File: src/rtl/ssp1_pkg.sv
`timescale 1ns/1ps
// Shared types for the SSP1 scan sequencer: command opcodes and FSM states.
package ssp1_pkg;

  localparam int NumChips = 4;

  typedef enum logic [1:0] {
    OP_RESET      = 2'd0,
    OP_WRITE_ADDR = 2'd1,
    OP_WRITE_INST = 2'd2,
    OP_NOP        = 2'd3
  } scan_op_t;

  typedef enum logic [2:0] {
    ST_IDLE   = 3'd0,
    ST_RESET  = 3'd1,
    ST_FETCH  = 3'd2,
    ST_LO     = 3'd3,
    ST_HI     = 3'd4,
    ST_UPDATE = 3'd5,
    ST_DONE   = 3'd6
  } scan_state_t;

endpackage

File: src/rtl/ssp1_scan_phase_timer.sv
`timescale 1ns/1ps
// Loadable down-counter timing the scan phases; o_expire marks the last
// cycle of the loaded duration.
module ssp1_scan_phase_timer #(
  parameter int Width = 5
) (
  input  logic             i_sys_clk,
  input  logic             i_rst,
  input  logic             i_load,
  input  logic [Width-1:0] i_load_val,
  output logic             o_expire
);

  logic [Width-1:0] count_q;

  always_ff @(posedge i_sys_clk) begin
    if (i_rst) begin
      count_q <= '0;
    end else if (i_load) begin
      count_q <= i_load_val;
    end else if (count_q != '0) begin
      count_q <= count_q - Width'(1);
    end
  end

  assign o_expire = (count_q == Width'(1));

endmodule

File: src/rtl/ssp1_scan_sequencer.sv
`timescale 1ns/1ps
// Scan-chain sequencer: turns one command plus a stream of bit columns into
// divided scan clock, per-chip enables, shift data and update/reset pulses.
module ssp1_scan_sequencer
  import ssp1_pkg::*;
#(
  parameter int NumInstChains      = 8,
  parameter int InstChainLength    = 64,
  parameter int AddressChainLength = 16,
  parameter int ScanClkDiv         = 4
) (
  input  logic                     i_sys_clk,
  input  logic                     i_rst,
  input  logic                     i_cmd_valid,
  output logic                     o_cmd_ready,
  input  logic [1:0]               i_cmd_op,
  input  logic [3:0]               i_cmd_chip_mask,
  input  logic                     i_bit_valid,
  output logic                     o_bit_ready,
  input  logic [NumInstChains-1:0] i_bit_data,
  output logic                     o_scan_clk,
  output logic [3:0]               o_scan_reset,
  output logic [3:0]               o_scan_update,
  output logic [3:0]               o_scan_en_inst,
  output logic [NumInstChains-1:0] o_scan_in_inst,
  output logic [3:0]               o_scan_en_address,
  output logic                     o_scan_in_address,
  output logic                     o_busy,
  output logic                     o_done
);

  localparam int MaxLen = (InstChainLength > AddressChainLength) ? InstChainLength
                                                                 : AddressChainLength;
  localparam int CntW   = $clog2(MaxLen + 1);
  localparam int TmrW   = $clog2(4 * ScanClkDiv + 1);

  localparam logic [CntW-1:0] InstLast  = CntW'(InstChainLength - 1);
  localparam logic [CntW-1:0] AddrLast  = CntW'(AddressChainLength - 1);
  localparam logic [TmrW-1:0] PhaseTick = TmrW'(ScanClkDiv);
  localparam logic [TmrW-1:0] UpdTick   = TmrW'(2 * ScanClkDiv);
  localparam logic [TmrW-1:0] RstTick   = TmrW'(4 * ScanClkDiv);

  scan_state_t state_q, state_n;
  scan_op_t    op_q, op_n;
  logic [3:0]      mask_q, mask_n;
  logic [CntW-1:0] bit_cnt_q, bit_cnt_n;
  logic [CntW-1:0] last_idx;
  logic [TmrW-1:0] tmr_val;
  logic            tmr_load, tmr_expire;
  logic            accept, bit_take;

  logic                     cmd_ready_q, cmd_ready_n;
  logic                     bit_ready_q, bit_ready_n;
  logic                     scan_clk_q, scan_clk_n;
  logic [3:0]               scan_reset_q, scan_reset_n;
  logic [3:0]               scan_update_q, scan_update_n;
  logic [3:0]               en_inst_q, en_inst_n;
  logic [3:0]               en_addr_q, en_addr_n;
  logic [NumInstChains-1:0] inst_hold_q, inst_hold_n;
  logic                     addr_hold_q, addr_hold_n;
  logic                     busy_q, busy_n;
  logic                     done_q, done_n;

  assign accept   = i_cmd_valid && cmd_ready_q;
  assign bit_take = i_bit_valid && bit_ready_q;
  assign last_idx = (op_q == OP_WRITE_INST) ? InstLast : AddrLast;

  ssp1_scan_phase_timer #(.Width(TmrW)) u_phase_timer (
    .i_sys_clk  (i_sys_clk),
    .i_rst      (i_rst),
    .i_load     (tmr_load),
    .i_load_val (tmr_val),
    .o_expire   (tmr_expire)
  );

  always_comb begin
    state_n   = state_q;
    op_n      = op_q;
    mask_n    = mask_q;
    bit_cnt_n = bit_cnt_q;
    case (state_q)
      ST_IDLE: begin
        if (accept) begin
          op_n      = scan_op_t'(i_cmd_op);
          mask_n    = i_cmd_chip_mask;
          bit_cnt_n = '0;
          if (i_cmd_chip_mask == 4'b0 || scan_op_t'(i_cmd_op) == OP_NOP) begin
            state_n = ST_DONE;
          end else if (scan_op_t'(i_cmd_op) == OP_RESET) begin
            state_n = ST_RESET;
          end else begin
            state_n = ST_FETCH;
          end
        end
      end
      ST_RESET:  if (tmr_expire) state_n = ST_DONE;
      ST_FETCH:  if (bit_take)   state_n = ST_LO;
      ST_LO:     if (tmr_expire) state_n = ST_HI;
      ST_HI: begin
        if (tmr_expire) begin
          bit_cnt_n = bit_cnt_q + CntW'(1);
          state_n   = (bit_cnt_q == last_idx) ? ST_UPDATE : ST_FETCH;
        end
      end
      ST_UPDATE: if (tmr_expire) state_n = ST_DONE;
      ST_DONE:   state_n = ST_IDLE;
      default:   state_n = ST_IDLE;
    endcase

    // Every timed state is (re)loaded on entry.
    tmr_load = (state_n != state_q);
    case (state_n)
      ST_RESET:     tmr_val = RstTick;
      ST_LO, ST_HI: tmr_val = PhaseTick;
      ST_UPDATE:    tmr_val = UpdTick;
      default:      tmr_val = '0;
    endcase

    // Outputs are decoded from the next state so every pin is a flop that
    // lines up exactly with the state register.
    cmd_ready_n   = (state_n == ST_IDLE);
    bit_ready_n   = (state_n == ST_FETCH);
    busy_n        = (state_n != ST_IDLE);
    done_n        = (state_n == ST_DONE);
    scan_clk_n    = (state_n == ST_HI);
    scan_reset_n  = (state_n == ST_RESET)  ? mask_n : 4'b0;
    scan_update_n = (state_n == ST_UPDATE) ? mask_n : 4'b0;

    // Enables rise at the first LO and hold through inter-bit FETCH stalls.
    case (state_n)
      ST_LO: begin
        en_inst_n = (op_n == OP_WRITE_INST) ? mask_n : 4'b0;
        en_addr_n = (op_n == OP_WRITE_ADDR) ? mask_n : 4'b0;
      end
      ST_FETCH, ST_HI: begin
        en_inst_n = en_inst_q;
        en_addr_n = en_addr_q;
      end
      default: begin
        en_inst_n = 4'b0;
        en_addr_n = 4'b0;
      end
    endcase

    inst_hold_n = inst_hold_q;
    addr_hold_n = addr_hold_q;
    if (bit_take && op_q == OP_WRITE_INST) inst_hold_n = i_bit_data;
    if (bit_take && op_q == OP_WRITE_ADDR) addr_hold_n = i_bit_data[0];
  end

  always_ff @(posedge i_sys_clk) begin
    if (i_rst) begin
      state_q       <= ST_IDLE;
      op_q          <= OP_NOP;
      mask_q        <= 4'b0;
      bit_cnt_q     <= '0;
      cmd_ready_q   <= 1'b0;
      bit_ready_q   <= 1'b0;
      busy_q        <= 1'b0;
      done_q        <= 1'b0;
      scan_clk_q    <= 1'b0;
      scan_reset_q  <= 4'b0;
      scan_update_q <= 4'b0;
      en_inst_q     <= 4'b0;
      en_addr_q     <= 4'b0;
      inst_hold_q   <= '0;
      addr_hold_q   <= 1'b0;
    end else begin
      state_q       <= state_n;
      op_q          <= op_n;
      mask_q        <= mask_n;
      bit_cnt_q     <= bit_cnt_n;
      cmd_ready_q   <= cmd_ready_n;
      bit_ready_q   <= bit_ready_n;
      busy_q        <= busy_n;
      done_q        <= done_n;
      scan_clk_q    <= scan_clk_n;
      scan_reset_q  <= scan_reset_n;
      scan_update_q <= scan_update_n;
      en_inst_q     <= en_inst_n;
      en_addr_q     <= en_addr_n;
      inst_hold_q   <= inst_hold_n;
      addr_hold_q   <= addr_hold_n;
    end
  end

  assign o_cmd_ready       = cmd_ready_q;
  assign o_bit_ready       = bit_ready_q;
  assign o_busy            = busy_q;
  assign o_done            = done_q;
  assign o_scan_clk        = scan_clk_q;
  assign o_scan_reset      = scan_reset_q;
  assign o_scan_update     = scan_update_q;
  assign o_scan_en_inst    = en_inst_q;
  assign o_scan_en_address = en_addr_q;
  assign o_scan_in_inst    = inst_hold_q;
  assign o_scan_in_address = addr_hold_q;

endmodule

File: config.mk
export PLATFORM = ihp-sg13g2
export DESIGN_NAME = ssp1_scan_sequencer
export DESIGN_NICKNAME = d
export VERILOG_FILES = /design/src/rtl/ssp1_pkg.sv /design/src/rtl/ssp1_scan_phase_timer.sv /design/src/rtl/ssp1_scan_sequencer.sv
export SDC_FILE = /design/constraint.sdc
export NUM_CORES = 1
export LEC_CHECK = 0
export ABC_AREA = 1
export BUFFER_PORTS_ARGS = -buffer_cell sg13g2_buf_2
export CORE_AREA = 18 18 120 123
export CTS_BUF_LIST = sg13g2_buf_2
export DETAILED_ROUTE_END_ITERATION = 8
export DIE_AREA = 0 0 138 141
export GPL_TIMING_DRIVEN = 0
export PLACE_DENSITY = 0.62
export SYNTH_ARGS = -nofsm -noshare
export SYNTH_HDL_FRONTEND = slang
export SYNTH_SLANG_ARGS = --single-unit
File: constraint.sdc
create_clock -name i_sys_clk -period 1.4 [get_ports i_sys_clk]
set_clock_uncertainty 0.05 [all_clocks]
set_input_delay 0.28 -clock i_sys_clk [delete_from_list [all_inputs] [get_ports i_sys_clk]]
set_output_delay 0.28 -clock i_sys_clk [all_outputs]
set_load 0.005 [all_outputs]
==> qor.csv, run 1 <==
stage,metric,value,unit
detailed_routing,vias post-DR,2038,
setup_path,CP max FO,8,
sta,period utilisation layout,1.02,
sta,max-fanout violation count,0,
setup_path,Worst path depth,12,
clock_tree,"Clk Latency, worst-skew pair",0.28,ns
setup_path,CP Data Required Time,1.49,ns
setup_path,Critical Path End Type,flip-flop,
setup_path,cell family with most CP delay,simple AND/OR/NAND/NOR gates,
setup_path,reg2reg start,u_phase_timer.count_q[1],
logic_synthesis,post-synthesis sequential area ratio,0.561,
logic_synthesis,most common cell in the netlist,dfrbpq_1,
logic_synthesis,Main synth FF type,dfrbpq_1,
detailed_routing,via density per instance,4.80,
logic_synthesis,Synth area leader,dfrbpq_1,
power_and_ir_drop,total power,0.00345,W
setup_path,critical path launch point,u_phase_timer.count_q[1],
power_and_ir_drop,Peak VDD IR,5.00,mV
logic_synthesis,synthesized area per cell,15.5,um^2
layout,FILL cells,653,
layout,final non-filler cell total,425,
sta,Final Setup Violations,11,
place,Final GP Congestion,0.486,
flow_run,Max-Cap Viols,0,
sta,Min Hold Slack,0.113,ns
sta,"Hold Vio Cnt, Final",0,
place,placed instance count,390,
floorplan,tap cells,0,
setup_path,CP max stage cell,dfrbpq_2,
clock_tree,Clock Tree Root,buf_2,
setup_path,worst r2r dst,o_scan_en_address[3],
setup_path,Reg2Reg Depth,12,
setup_path,CP startpoint kind,flip-flop,
layout,layout cell share with drive strength beyond 1,0.285,
global_route,GRT Resource Usage Total,0.0572,
sta,Slew headroom,0.903,
sta,Slew @ Worst Pin,0.244,ns
setup_path,"slowest stage delay, CP",0.22,ns
sta,RSZ-0062 raised after global routing,yes,
detailed_routing,Initial DRT Pass Iterations,4,
sta,Max Freq,699,MHz
floorplan,IO Count,48,
floorplan,CORE AREA,10400,um^2
clock_tree,TritonCTS clock tree,done,
run_status,failing checks,setup timing,
detailed_routing,WL/cell,19.0,um
logic_synthesis,Syn Inst Count,288,
setup_path,most frequent CP cell,nand2_2,
floorplan,row count,27,
global_route,first-pass GRT wire length,12.4,mm
floorplan,Die Footprint,19500,um^2
logic_synthesis,YS warnings,1,
sta,Tmin final,1.43,ns
layout,Syn-to-layout area delta,27.5,%
detailed_routing,post-detailed-routing wire length,8.07,mm
place,port bufs,47,
sta,PnR worst setup slack,-0.0299,ns
detailed_routing,DRT iter0 DRCs,115,
layout,diode count,0,
detailed_routing,Routed Antenna Nets,0,
setup_path,Setup crit end,o_scan_en_address[3],
logic_synthesis,top post-synthesis cells by area,"dfrbpq_1 56%, nand2_1 8.0%, nor2_1 8.0%, a21oi_1 4.7%, o21ai_1 3.9%",
global_route,initial antenna violation count,0,
floorplan,Chip Height,141,um
logic_synthesis,Synth top cells by count,"51 x dfrbpq_1, 49 x nand2_1, 49 x nor2_1",
min_path,Min-Delay Path Class,in -> reg,
clock_tree,clk slew on worst S/H paths,0.10,ns
detailed_routing,DRC,0,
setup_path,Critical path buffers and inverters,2,
clock_tree,Longest Clk Path Bufs,2,
place,DP Wirelength,6.09,mm
floorplan,Die X,138,um
power_and_ir_drop,Lkg Pwr,305,nW
clock_tree,CTS Buf Count,9,
global_route,Congestion Overflow GR,0,
sta,"Slew Viols, Final",0,
setup_path,Setup CP Type,reg -> reg,
clock_tree,CTS Hold Bufs,0,
clock_tree,CTS Sinks,51,
layout,Nets,440,
logic_synthesis,post-synth top area share,0.561,
global_route,largest net degree at the start of global routing,9,
run_status,outcome,"finished, violations left",
power_and_ir_drop,Pwr Density,607,nW/um^2
global_route,vias in the first global route,2056,
setup_path,flop-to-flop setup slack,-0.03,ns
setup_path,crit path DAT,1.52,ns
setup_path,CP cell instances,nor2_1 -> nand2_2 -> inv_4 -> nand2_1 -> a21oi_2 -> nand3_1 -> buf_4 -> nor2b_2 -> nand2_2 -> nand2_2 -> nand2_2 -> a21oi_1,
clock_tree,htree depth,3,
logic_synthesis,"FF+latch count, synth",51,
floorplan,Initial Utilization,0.429,
logic_synthesis,synthesized area,4450,um^2
sta,Setup TNS,-0.209,ns
layout,fin util,0.547,
logic_synthesis,Synth cell types,29,
## repair_timing
item	4_1_cts	5_1_grt
setup buffers	8	13
setup endpoints to repair	9	26
pin swaps	5	16
gates resized for setup	11	30
hold endpoints to repair	0	0
## logic make-up (layout without fill, tap and decap cells)
group	after synthesis	count (layout)	share of synthesized area
AO/OA/AOI/OAI	44	44	0.0913
XOR/XNOR	4	4	0.0130
AND/OR/NAND/NOR	151	151	0.281
buffers and inverters	37	124	0.0518
other	1	51	0.00163
flip-flops	51	51	0.561
## layout by cell type (no fill, tap or decap), types with 2 or more instances in the layout
cell	instances
nand2_1	38
dfrbpq_2	12
xor2_1	2
nor2_2	8
inv_4	2
a21oi_1	16
nor2_1	44
buf_1	27
xnor2_1	2
o21ai_1	19
nor3_1	9
buf_2	60
tiehi	51
nand2b_1	5
nand3_1	13
inv_2	5
a21oi_2	8
nor3_2	2
nand2_2	20
nor2b_1	4
and2_1	2
nor2b_2	2
inv_1	29
dfrbpq_1	39
## worst min path at each step
| stage | startpoint | slack (ns) | to | cells after the start |
|---|---|---|---|---|
| 2_1_floorplan | o_scan_in_inst[0] | 0.22 | o_scan_in_inst[0] | 2 |
| 3_3_place_gp | o_scan_in_inst[7] | 0.23 | o_scan_in_inst[7] | 2 |
| 5_1_grt | i_rst | 0.07 | state_q[0] | 2 |
| 4_1_cts | i_rst | 0.09 | state_q[0] | 2 |
| 3_5_place_dp | o_scan_in_inst[4] | 0.23 | o_scan_in_inst[4] | 2 |
| 6_report | i_rst | 0.11 | state_q[0] | 2 |
## metal layers
metal / wire (um) / GRT usage
Metal5: 0 / 0
Metal4: 103 / 0
Metal3: 3350 / 0.0893
Metal2: 4610 / 0.147
## power by group
part | internal, W | total (W) | switching (W)
Combinational | 0.000315 | 0.000802 | 0.000486
Clock | 0.000139 | 0.000457 | 0.000318
Sequential | 0.00213 | 0.00219 | 0.0000514
Total | 0.00259 | 0.00345 | 0.000855
## layout make-up
cell class | instances | area (um^2) | area share
sequential | 51 | 2520 | 0.444
multi-input combinational | 199 | 1820 | 0.320
timing repair buffer | 73 | 621 | 0.109
tie | 51 | 370 | 0.0652
inverter | 31 | 189 | 0.0332
clock buffer | 9 | 81.6 | 0.0144
buffer | 6 | 52.6 | 0.00927
clock inverter | 5 | 27.2 | 0.00479
## sequential cells by signal, summed over array words and instances, names as in the netlist, 2 cells and up
register / count
op_q: 2
o_scan_reset: 4
o_scan_update: 4
state_q: 3
o_scan_en_address: 4
bit_cnt_q: 7
mask_q: 4
o_scan_en_inst: 4
o_scan_in_inst: 8
u_phase_timer.count_q: 5
## stage by stage
stage | area [um^2] | setup WS [ns]
final | 5680 | -0.0299
after CTS | 5480 | 0.00137
after floorplan | 4820 | 0.163
after global routing | 5680 | -0.157
after global placement | 5240 | -0.127
after detailed placement | 5280 | -0.261
(Power assumes the default switching activity.)
==> inputs of run 2 (changes only) <==
--- a/config.mk
+++ b/config.mk
@@ -8,7 +8,7 @@
 export ABC_AREA = 1
 export BUFFER_PORTS_ARGS = -buffer_cell sg13g2_buf_2
 export CORE_AREA = 18 18 120 123
-export CTS_BUF_LIST = sg13g2_buf_2
+export CTS_BUF_LIST = sg13g2_buf_4 sg13g2_buf_8
 export DETAILED_ROUTE_END_ITERATION = 8
 export DIE_AREA = 0 0 138 141
 export GPL_TIMING_DRIVEN = 0
==> constraint.sdc (replaced) <==
create_clock -name i_sys_clk -period 1.4 [get_ports i_sys_clk]
set_clock_uncertainty 0.05 [all_clocks]
set_input_delay 0.28 -clock i_sys_clk [delete_from_list [all_inputs] [get_ports i_sys_clk]]
set_output_delay 0.28 -clock i_sys_clk [all_outputs]
set_load 0.01 [all_outputs]
==> qor.csv, run 2 (synthesis gave the netlist of run 1 again) <==
stage,metric,value,unit
clock_tree,CTS Hold Bufs,0,
floorplan,Initial Utilization,0.429,
power_and_ir_drop,Lkg Pwr,302,nW
clock_tree,htree depth,3,
floorplan,Chip Height,141,um
floorplan,tap cells,0,
power_and_ir_drop,NetSw,0.000888,W
setup_path,CP startpoint kind,flip-flop,
global_route,Congestion Overflow GR,0,
floorplan,Die Footprint,19500,um^2
clock_tree,Clock Tree Root,buf_4,
sta,Slew headroom,0.903,
global_route,largest net degree at the start of global routing,9,
layout,diode count,0,
min_path,worst hold path depth,2,
setup_path,worst r2r dst,o_scan_en_address[2],
detailed_routing,via density per instance,4.76,
power_and_ir_drop,Peak VDD IR,4.49,mV
detailed_routing,highest routed layer,Metal4,
layout,Nets,441,
global_route,vias in the first global route,2045,
sta,period utilisation layout,0.979,
detailed_routing,WL/cell,19.0,um
floorplan,Die X,138,um
place,Area after DPL,5280,um^2
setup_path,CP max stage cell,dfrbpq_2,
sta,max-fanout violation count,0,
layout,max reg flops,8,
clock_tree,Longest Clk Path Bufs,2,
flow_run,Max-Cap Viols,0,
setup_path,"slowest stage delay, CP",0.20,ns
floorplan,IO Count,48,
layout,fin area,5760,um^2
detailed_routing,vias post-DR,2028,
layout,"commonest non-fill, non-tap cell in the layout",tiehi,
layout,Syn-to-layout area delta,29.4,%
clock_tree,CTS Buf Count,9,
sta,RSZ-0062 raised after global routing,yes,
detailed_routing,post-detailed-routing wire length,8.08,mm
floorplan,CORE AREA,10400,um^2
layout,most frequent cells in the layout,"51 x tiehi, 50 x buf_2, 43 x nor2_1",
power_and_ir_drop,total power,0.00364,W
global_route,GRT Resource Usage Total,0.0570,
run_status,outcome,finished clean,
setup_path,most frequent CP cell,nand2_2,
power_and_ir_drop,Sw Share,0.244,
sta,"Hold Vio Cnt, Final",0,
place,Final GP Congestion,0.486,
setup_path,flop-to-flop setup slack,0.03,ns
power_and_ir_drop,sequential share of power,0.607,
sta,Slew @ Worst Pin,0.244,ns
detailed_routing,DRC,0,
power_and_ir_drop,Logic pwr share,0.235,
sta,Max Freq,730,MHz
min_path,Min-Delay Path Class,in -> reg,
detailed_routing,DR WL Metal4,81,um
clock_tree,"Clk Latency, worst-skew pair",0.24,ns
setup_path,Critical Path End Type,flip-flop,
power_and_ir_drop,internal power,0.00276,W
global_route,first-pass GRT wire length,12.4,mm
detailed_routing,Routed Antenna Nets,0,
setup_path,crit path DAT,1.43,ns
global_route,initial antenna violation count,0,
power_and_ir_drop,Pwr Density,632,nW/um^2
sta,Final Setup Violations,0,
sta,PnR worst setup slack,0.0293,ns
layout,layout cell share with drive strength beyond 1,0.296,
clock_tree,clk slew on worst S/H paths,0.05,ns
sta,Tmin final,1.37,ns
min_path,Hold Startpoint,i_rst,
power_and_ir_drop,clock share of power,0.158,
detailed_routing,Metal3 WL,3.30,mm
detailed_routing,DRT iter0 DRCs,113,
setup_path,Setup CP Type,reg -> reg,
place,worst slack at placement,-0.261,ns
detailed_routing,Initial DRT Pass Iterations,4,
setup_path,CP max FO,6,
setup_path,Reg2Reg Depth,10,
setup_path,CP cell instances,nor3_2 -> nand2_2 -> buf_1 -> nand2_1 -> nand3_1 -> nand2_2 -> nand2_2 -> nor2_2 -> nand2_1 -> a21oi_2,
detailed_routing,Metal2 WL,4.69,mm
place,port bufs,47,
setup_path,CP Data Required Time,1.46,ns
min_path,Worst Hold End,state_q[0],
clock_tree,CTS Sinks,51,
place,DP Wirelength,6.09,mm
sta,"Slew Viols, Final",0,
clock_tree,TritonCTS clock tree,done,
floorplan,row count,27,
setup_path,reg2reg start,u_phase_timer.count_q[3],
run 2: cell count changes in the layout (fill, tap and decap cells not counted), moves of 2 or more:
cell / change
buf_2: -10
nand2_2: +3
a21oi_2: -2
buf_4: +9
a21oi_1: +2
nand2_1: -3
run 2: worst max-delay path by stage:
stage                                      end  cells after the start                     start
final                     o_scan_en_address[2]                     10  u_phase_timer.count_q[3]
after global routing         o_scan_en_inst[2]                     11  u_phase_timer.count_q[0]
after CTS                 o_scan_en_address[2]                     12  u_phase_timer.count_q[2]
after detailed placement     o_scan_en_inst[2]                      9               i_cmd_valid
after global placement    o_scan_en_address[2]                     12               i_cmd_valid
after floorplan              o_scan_en_inst[3]                     11               i_cmd_valid
run 2: layout make-up:
| type | instances | area [um^2] |
|---|---|---|
| Fill cell | 649 | 4620 |
| Clock buffer | 9 | 131 |
| Sequential cell | 51 | 2520 |
| Timing Repair Buffer | 74 | 642 |
| Clock inverter | 5 | 27.2 |
| Inverter | 31 | 191 |
| Multi-Input combinational cell | 199 | 1830 |
| Tie cell | 51 | 370 |
| Buffer | 6 | 52.6 |
run 2: through the flow:
stage	setup TNS [ns]	instances	hold WS, ns	util
final	0	426	0.146	0.555
after global routing	-1.21	426	0.128	0.555
after CTS	0	411	0.132	0.532
after detailed placement	-2.86	390	0.227	0.508
after global placement	-1.67	385	0.226	0.505
after floorplan	0	338	0.228	-
run 2: metal layers:
layer,track usage,vias up
Metal1,-,1179
Metal2,0.151,833
Metal3,0.0859,16
Metal4,0,0
Metal5,0,-
run 2: power by group through the flow:
stage | sequential [W] | combinational (W) | clock, W
2_1_floorplan | 0.00222 | 0.000524 | 0
5_1_grt | 0.00222 | 0.000975 | 0.000658
3_5_place_dp | 0.00223 | 0.000694 | 0
4_1_cts | 0.00220 | 0.000736 | 0.000600
3_3_place_gp | 0.00223 | 0.000687 | 0
6_report | 0.00221 | 0.000857 | 0.000576
run 2: what timing repair did:
action                     CTS  global route
setup buffers                7            15
setup endpoints to repair    8            24
resized for setup           12            34
pin swaps                    5            13
run 2: worst max-delay path, delay by kind of cell, from the launching register on:
family	cells	cell delay, ns
AOI/OAI and AO/OA	1	0.08
DFF	1	0.20
buffers and inverters	1	0.11
and+or+nand+nor	8	0.80
==> inputs of run 3 (changes only) <==
--- a/config.mk
+++ b/config.mk
@@ -7,12 +7,13 @@
 export LEC_CHECK = 0
 export ABC_AREA = 1
 export BUFFER_PORTS_ARGS = -buffer_cell sg13g2_buf_2
+export CAP_MARGIN = 30
 export CORE_AREA = 18 18 120 123
 export CTS_BUF_LIST = sg13g2_buf_4 sg13g2_buf_8
 export DETAILED_ROUTE_END_ITERATION = 8
 export DIE_AREA = 0 0 138 141
 export GPL_TIMING_DRIVEN = 0
-export PLACE_DENSITY = 0.62
+export PLACE_DENSITY = 0.64
 export SYNTH_ARGS = -nofsm -noshare
 export SYNTH_HDL_FRONTEND = slang
 export SYNTH_SLANG_ARGS = --single-unit
==> constraint.sdc (replaced) <==
create_clock -name i_sys_clk -period 1.1 [get_ports i_sys_clk]
set_clock_uncertainty 0.05 [all_clocks]
set_input_delay 0.22 -clock i_sys_clk [delete_from_list [all_inputs] [get_ports i_sys_clk]]
set_output_delay 0.22 -clock i_sys_clk [all_outputs]
set_load 0.01 [all_outputs]
==> qor.csv, run 3 (synthesis gave the netlist of run 1 again) <==
stage,metric,value,unit
detailed_routing,DRC,0,
clock_tree,CTS Hold Bufs,0,
clock_tree,CTS Buf Count,9,
layout,"commonest non-fill, non-tap cell in the layout",buf_2,
sta,period utilisation layout,1.27,
detailed_routing,DRT iter0 DRCs,98,
power_and_ir_drop,Lkg Pwr,295,nW
place,port bufs,47,
sta,Final Setup Violations,36,
layout,fin area,6010,um^2
detailed_routing,via density per instance,4.87,
detailed_routing,post-detailed-routing wire length,8.42,mm
detailed_routing,Routed Antenna Nets,0,
global_route,GRT Resource Usage Total,0.0622,
global_route,initial antenna violation count,0,
clock_tree,CTS Sinks,51,
setup_path,reg2reg start,u_phase_timer.count_q[2],
sta,Setup TNS,-7.58,ns
clock_tree,Longest Clk Path Bufs,2,
layout,diode count,0,
clock_tree,clk slew on worst S/H paths,0.05,ns
floorplan,IO Count,48,
sta,Min Hold Slack,0.109,ns
floorplan,Initial Utilization,0.429,
setup_path,"slowest stage delay, CP",0.19,ns
floorplan,CORE AREA,10400,um^2
detailed_routing,WL/cell,18.9,um
power_and_ir_drop,total power,0.00469,W
floorplan,row count,27,
min_path,Hold Startpoint,i_bit_data[0],
detailed_routing,vias post-DR,2165,
layout,Nets,458,
clock_tree,"Clk Latency, worst-skew pair",0.24,ns
setup_path,CP max stage cell,dfrbpq_2,
global_route,vias in the first global route,2157,
place,DP Wirelength,6.18,mm
layout,Syn-to-layout area delta,34.9,%
global_route,first-pass GRT wire length,13.4,mm
setup_path,Critical Path End Type,flip-flop,
sta,Slew @ Worst Pin,0.274,ns
sta,Max Freq,714,MHz
min_path,Min-Delay Path Class,in -> reg,
layout,FILL cells,618,
sta,"Slew Viols, Final",0,
setup_path,crit path DAT,1.46,ns
layout,max reg flops,8,
sta,"Hold Vio Cnt, Final",0,
sta,max-fanout violation count,0,
floorplan,tap cells,0,
flow_run,Max-Cap Viols,0,
layout,most frequent cells in the layout,"56 x buf_2, 51 x tiehi, 39 x buf_1",
run_status,failing checks,setup timing,
setup_path,critical path launch point,u_phase_timer.count_q[2],
power_and_ir_drop,Pwr Density,781,nW/um^2
floorplan,Chip Height,141,um
sta,Tmin final,1.40,ns
setup_path,CP startpoint kind,flip-flop,
setup_path,Setup CP Type,reg -> reg,
place,Area after DPL,5310,um^2
power_and_ir_drop,Peak VDD IR,6.89,mV
global_route,Congestion Overflow GR,0,
clock_tree,TritonCTS clock tree,done,
floorplan,Die X,138,um
setup_path,CP cell instances,nor3_2 -> nand2_2 -> inv_4 -> nand2_2 -> nand2_2 -> nand2_2 -> nand3_1 -> buf_4 -> nand3_1 -> nand2_2 -> nand2_1 -> a21oi_2,
sta,Slew headroom,0.891,
setup_path,CP max FO,8,
layout,layout cell share with drive strength beyond 1,0.346,
sta,PnR worst setup slack,-0.301,ns
detailed_routing,Initial DRT Pass Iterations,4,
global_route,largest net degree at the start of global routing,9,
run_status,outcome,"finished, violations left",
floorplan,Die Footprint,19500,um^2
sta,RSZ-0062 raised after global routing,yes,
clock_tree,htree depth,3,
layout,fin util,0.578,
setup_path,CP Data Required Time,1.16,ns
setup_path,most frequent CP cell,nand2_2,
clock_tree,Clock Tree Root,buf_4,
place,Final GP Congestion,0.483,
[run 3: cell count changes in the layout (fill, tap and decap cells not counted), moves of 4 or more]
| cell | previous run | this run |
|---|---|---|
| nor2_1 | 43 | 31 |
| buf_2 | 50 | 56 |
| buf_1 | 28 | 39 |
| nor3_1 | 8 | 4 |
| nor3_2 | 3 | 7 |
| nor2_2 | 9 | 21 |
[run 3: layout make-up]
cell class	instances	area (um^2)	area share
Clock inverter	7	38.1	0.00634
Multi-Input combinational cell	199	1920	0.319
Sequential cell	51	2520	0.420
Inverter	31	198	0.0329
Timing Repair Buffer	92	786	0.131
Clock buffer	9	131	0.0218
Tie cell	51	370	0.0616
Buffer	5	43.5	0.00725
[run 3: per-stage QoR]
step	instances	worst slack [ns]
finish	445	-0.301
global route	445	-0.420
CTS	438	-0.291
detailed placement	390	-0.464
global placement	385	-0.332
floorplan	338	-0.0879
[run 3: critical path: cells and delay by family, from the launching register on]
kind                   cells  cell delay [ns]
AO/OA/AOI/OAI              1             0.07
flip-flops                 1             0.19
AND/OR/NAND/NOR            9             0.78
buffers and inverters      2             0.17
[run 3: timing repair]
item,in CTS,in global routing
pin swaps,18,14
hold endpoints to repair,0,0
setup endpoints to repair,38,46
setup buffers,34,10
gates resized for setup,40,29
[run 3: routing by layer]
layer / up-vias / global-route usage / wire, um
Metal1: 1216 / - / -
Metal2: 912 / 0.170 / 4870
Metal3: 35 / 0.0902 / 3320
Metal4: 2 / 0 / 210
Metal5: - / 0 / 24
[run 3: report_power, final]
group / internal (W) / switching, W / total, W
Sequential: 0.00274 / 0.0000662 / 0.00281
Clock: 0.000321 / 0.000423 / 0.000745
Combinational: 0.000456 / 0.000679 / 0.00114
Total: 0.00352 / 0.00117 / 0.00469
[run 3: path summary, 6_finish.rpt]
| path | endpoint | slack, ns | depth (start not counted) |
|---|---|---|---|
| worst max-delay path | o_scan_en_address[2] | -0.30 | 12 |
| worst min-delay path | o_scan_in_address | 0.11 | 3 |
| worst max register to register | o_scan_en_address[2] | -0.30 | 12 |
| worst min register to register | o_scan_in_inst[6] | 0.24 | 2 |
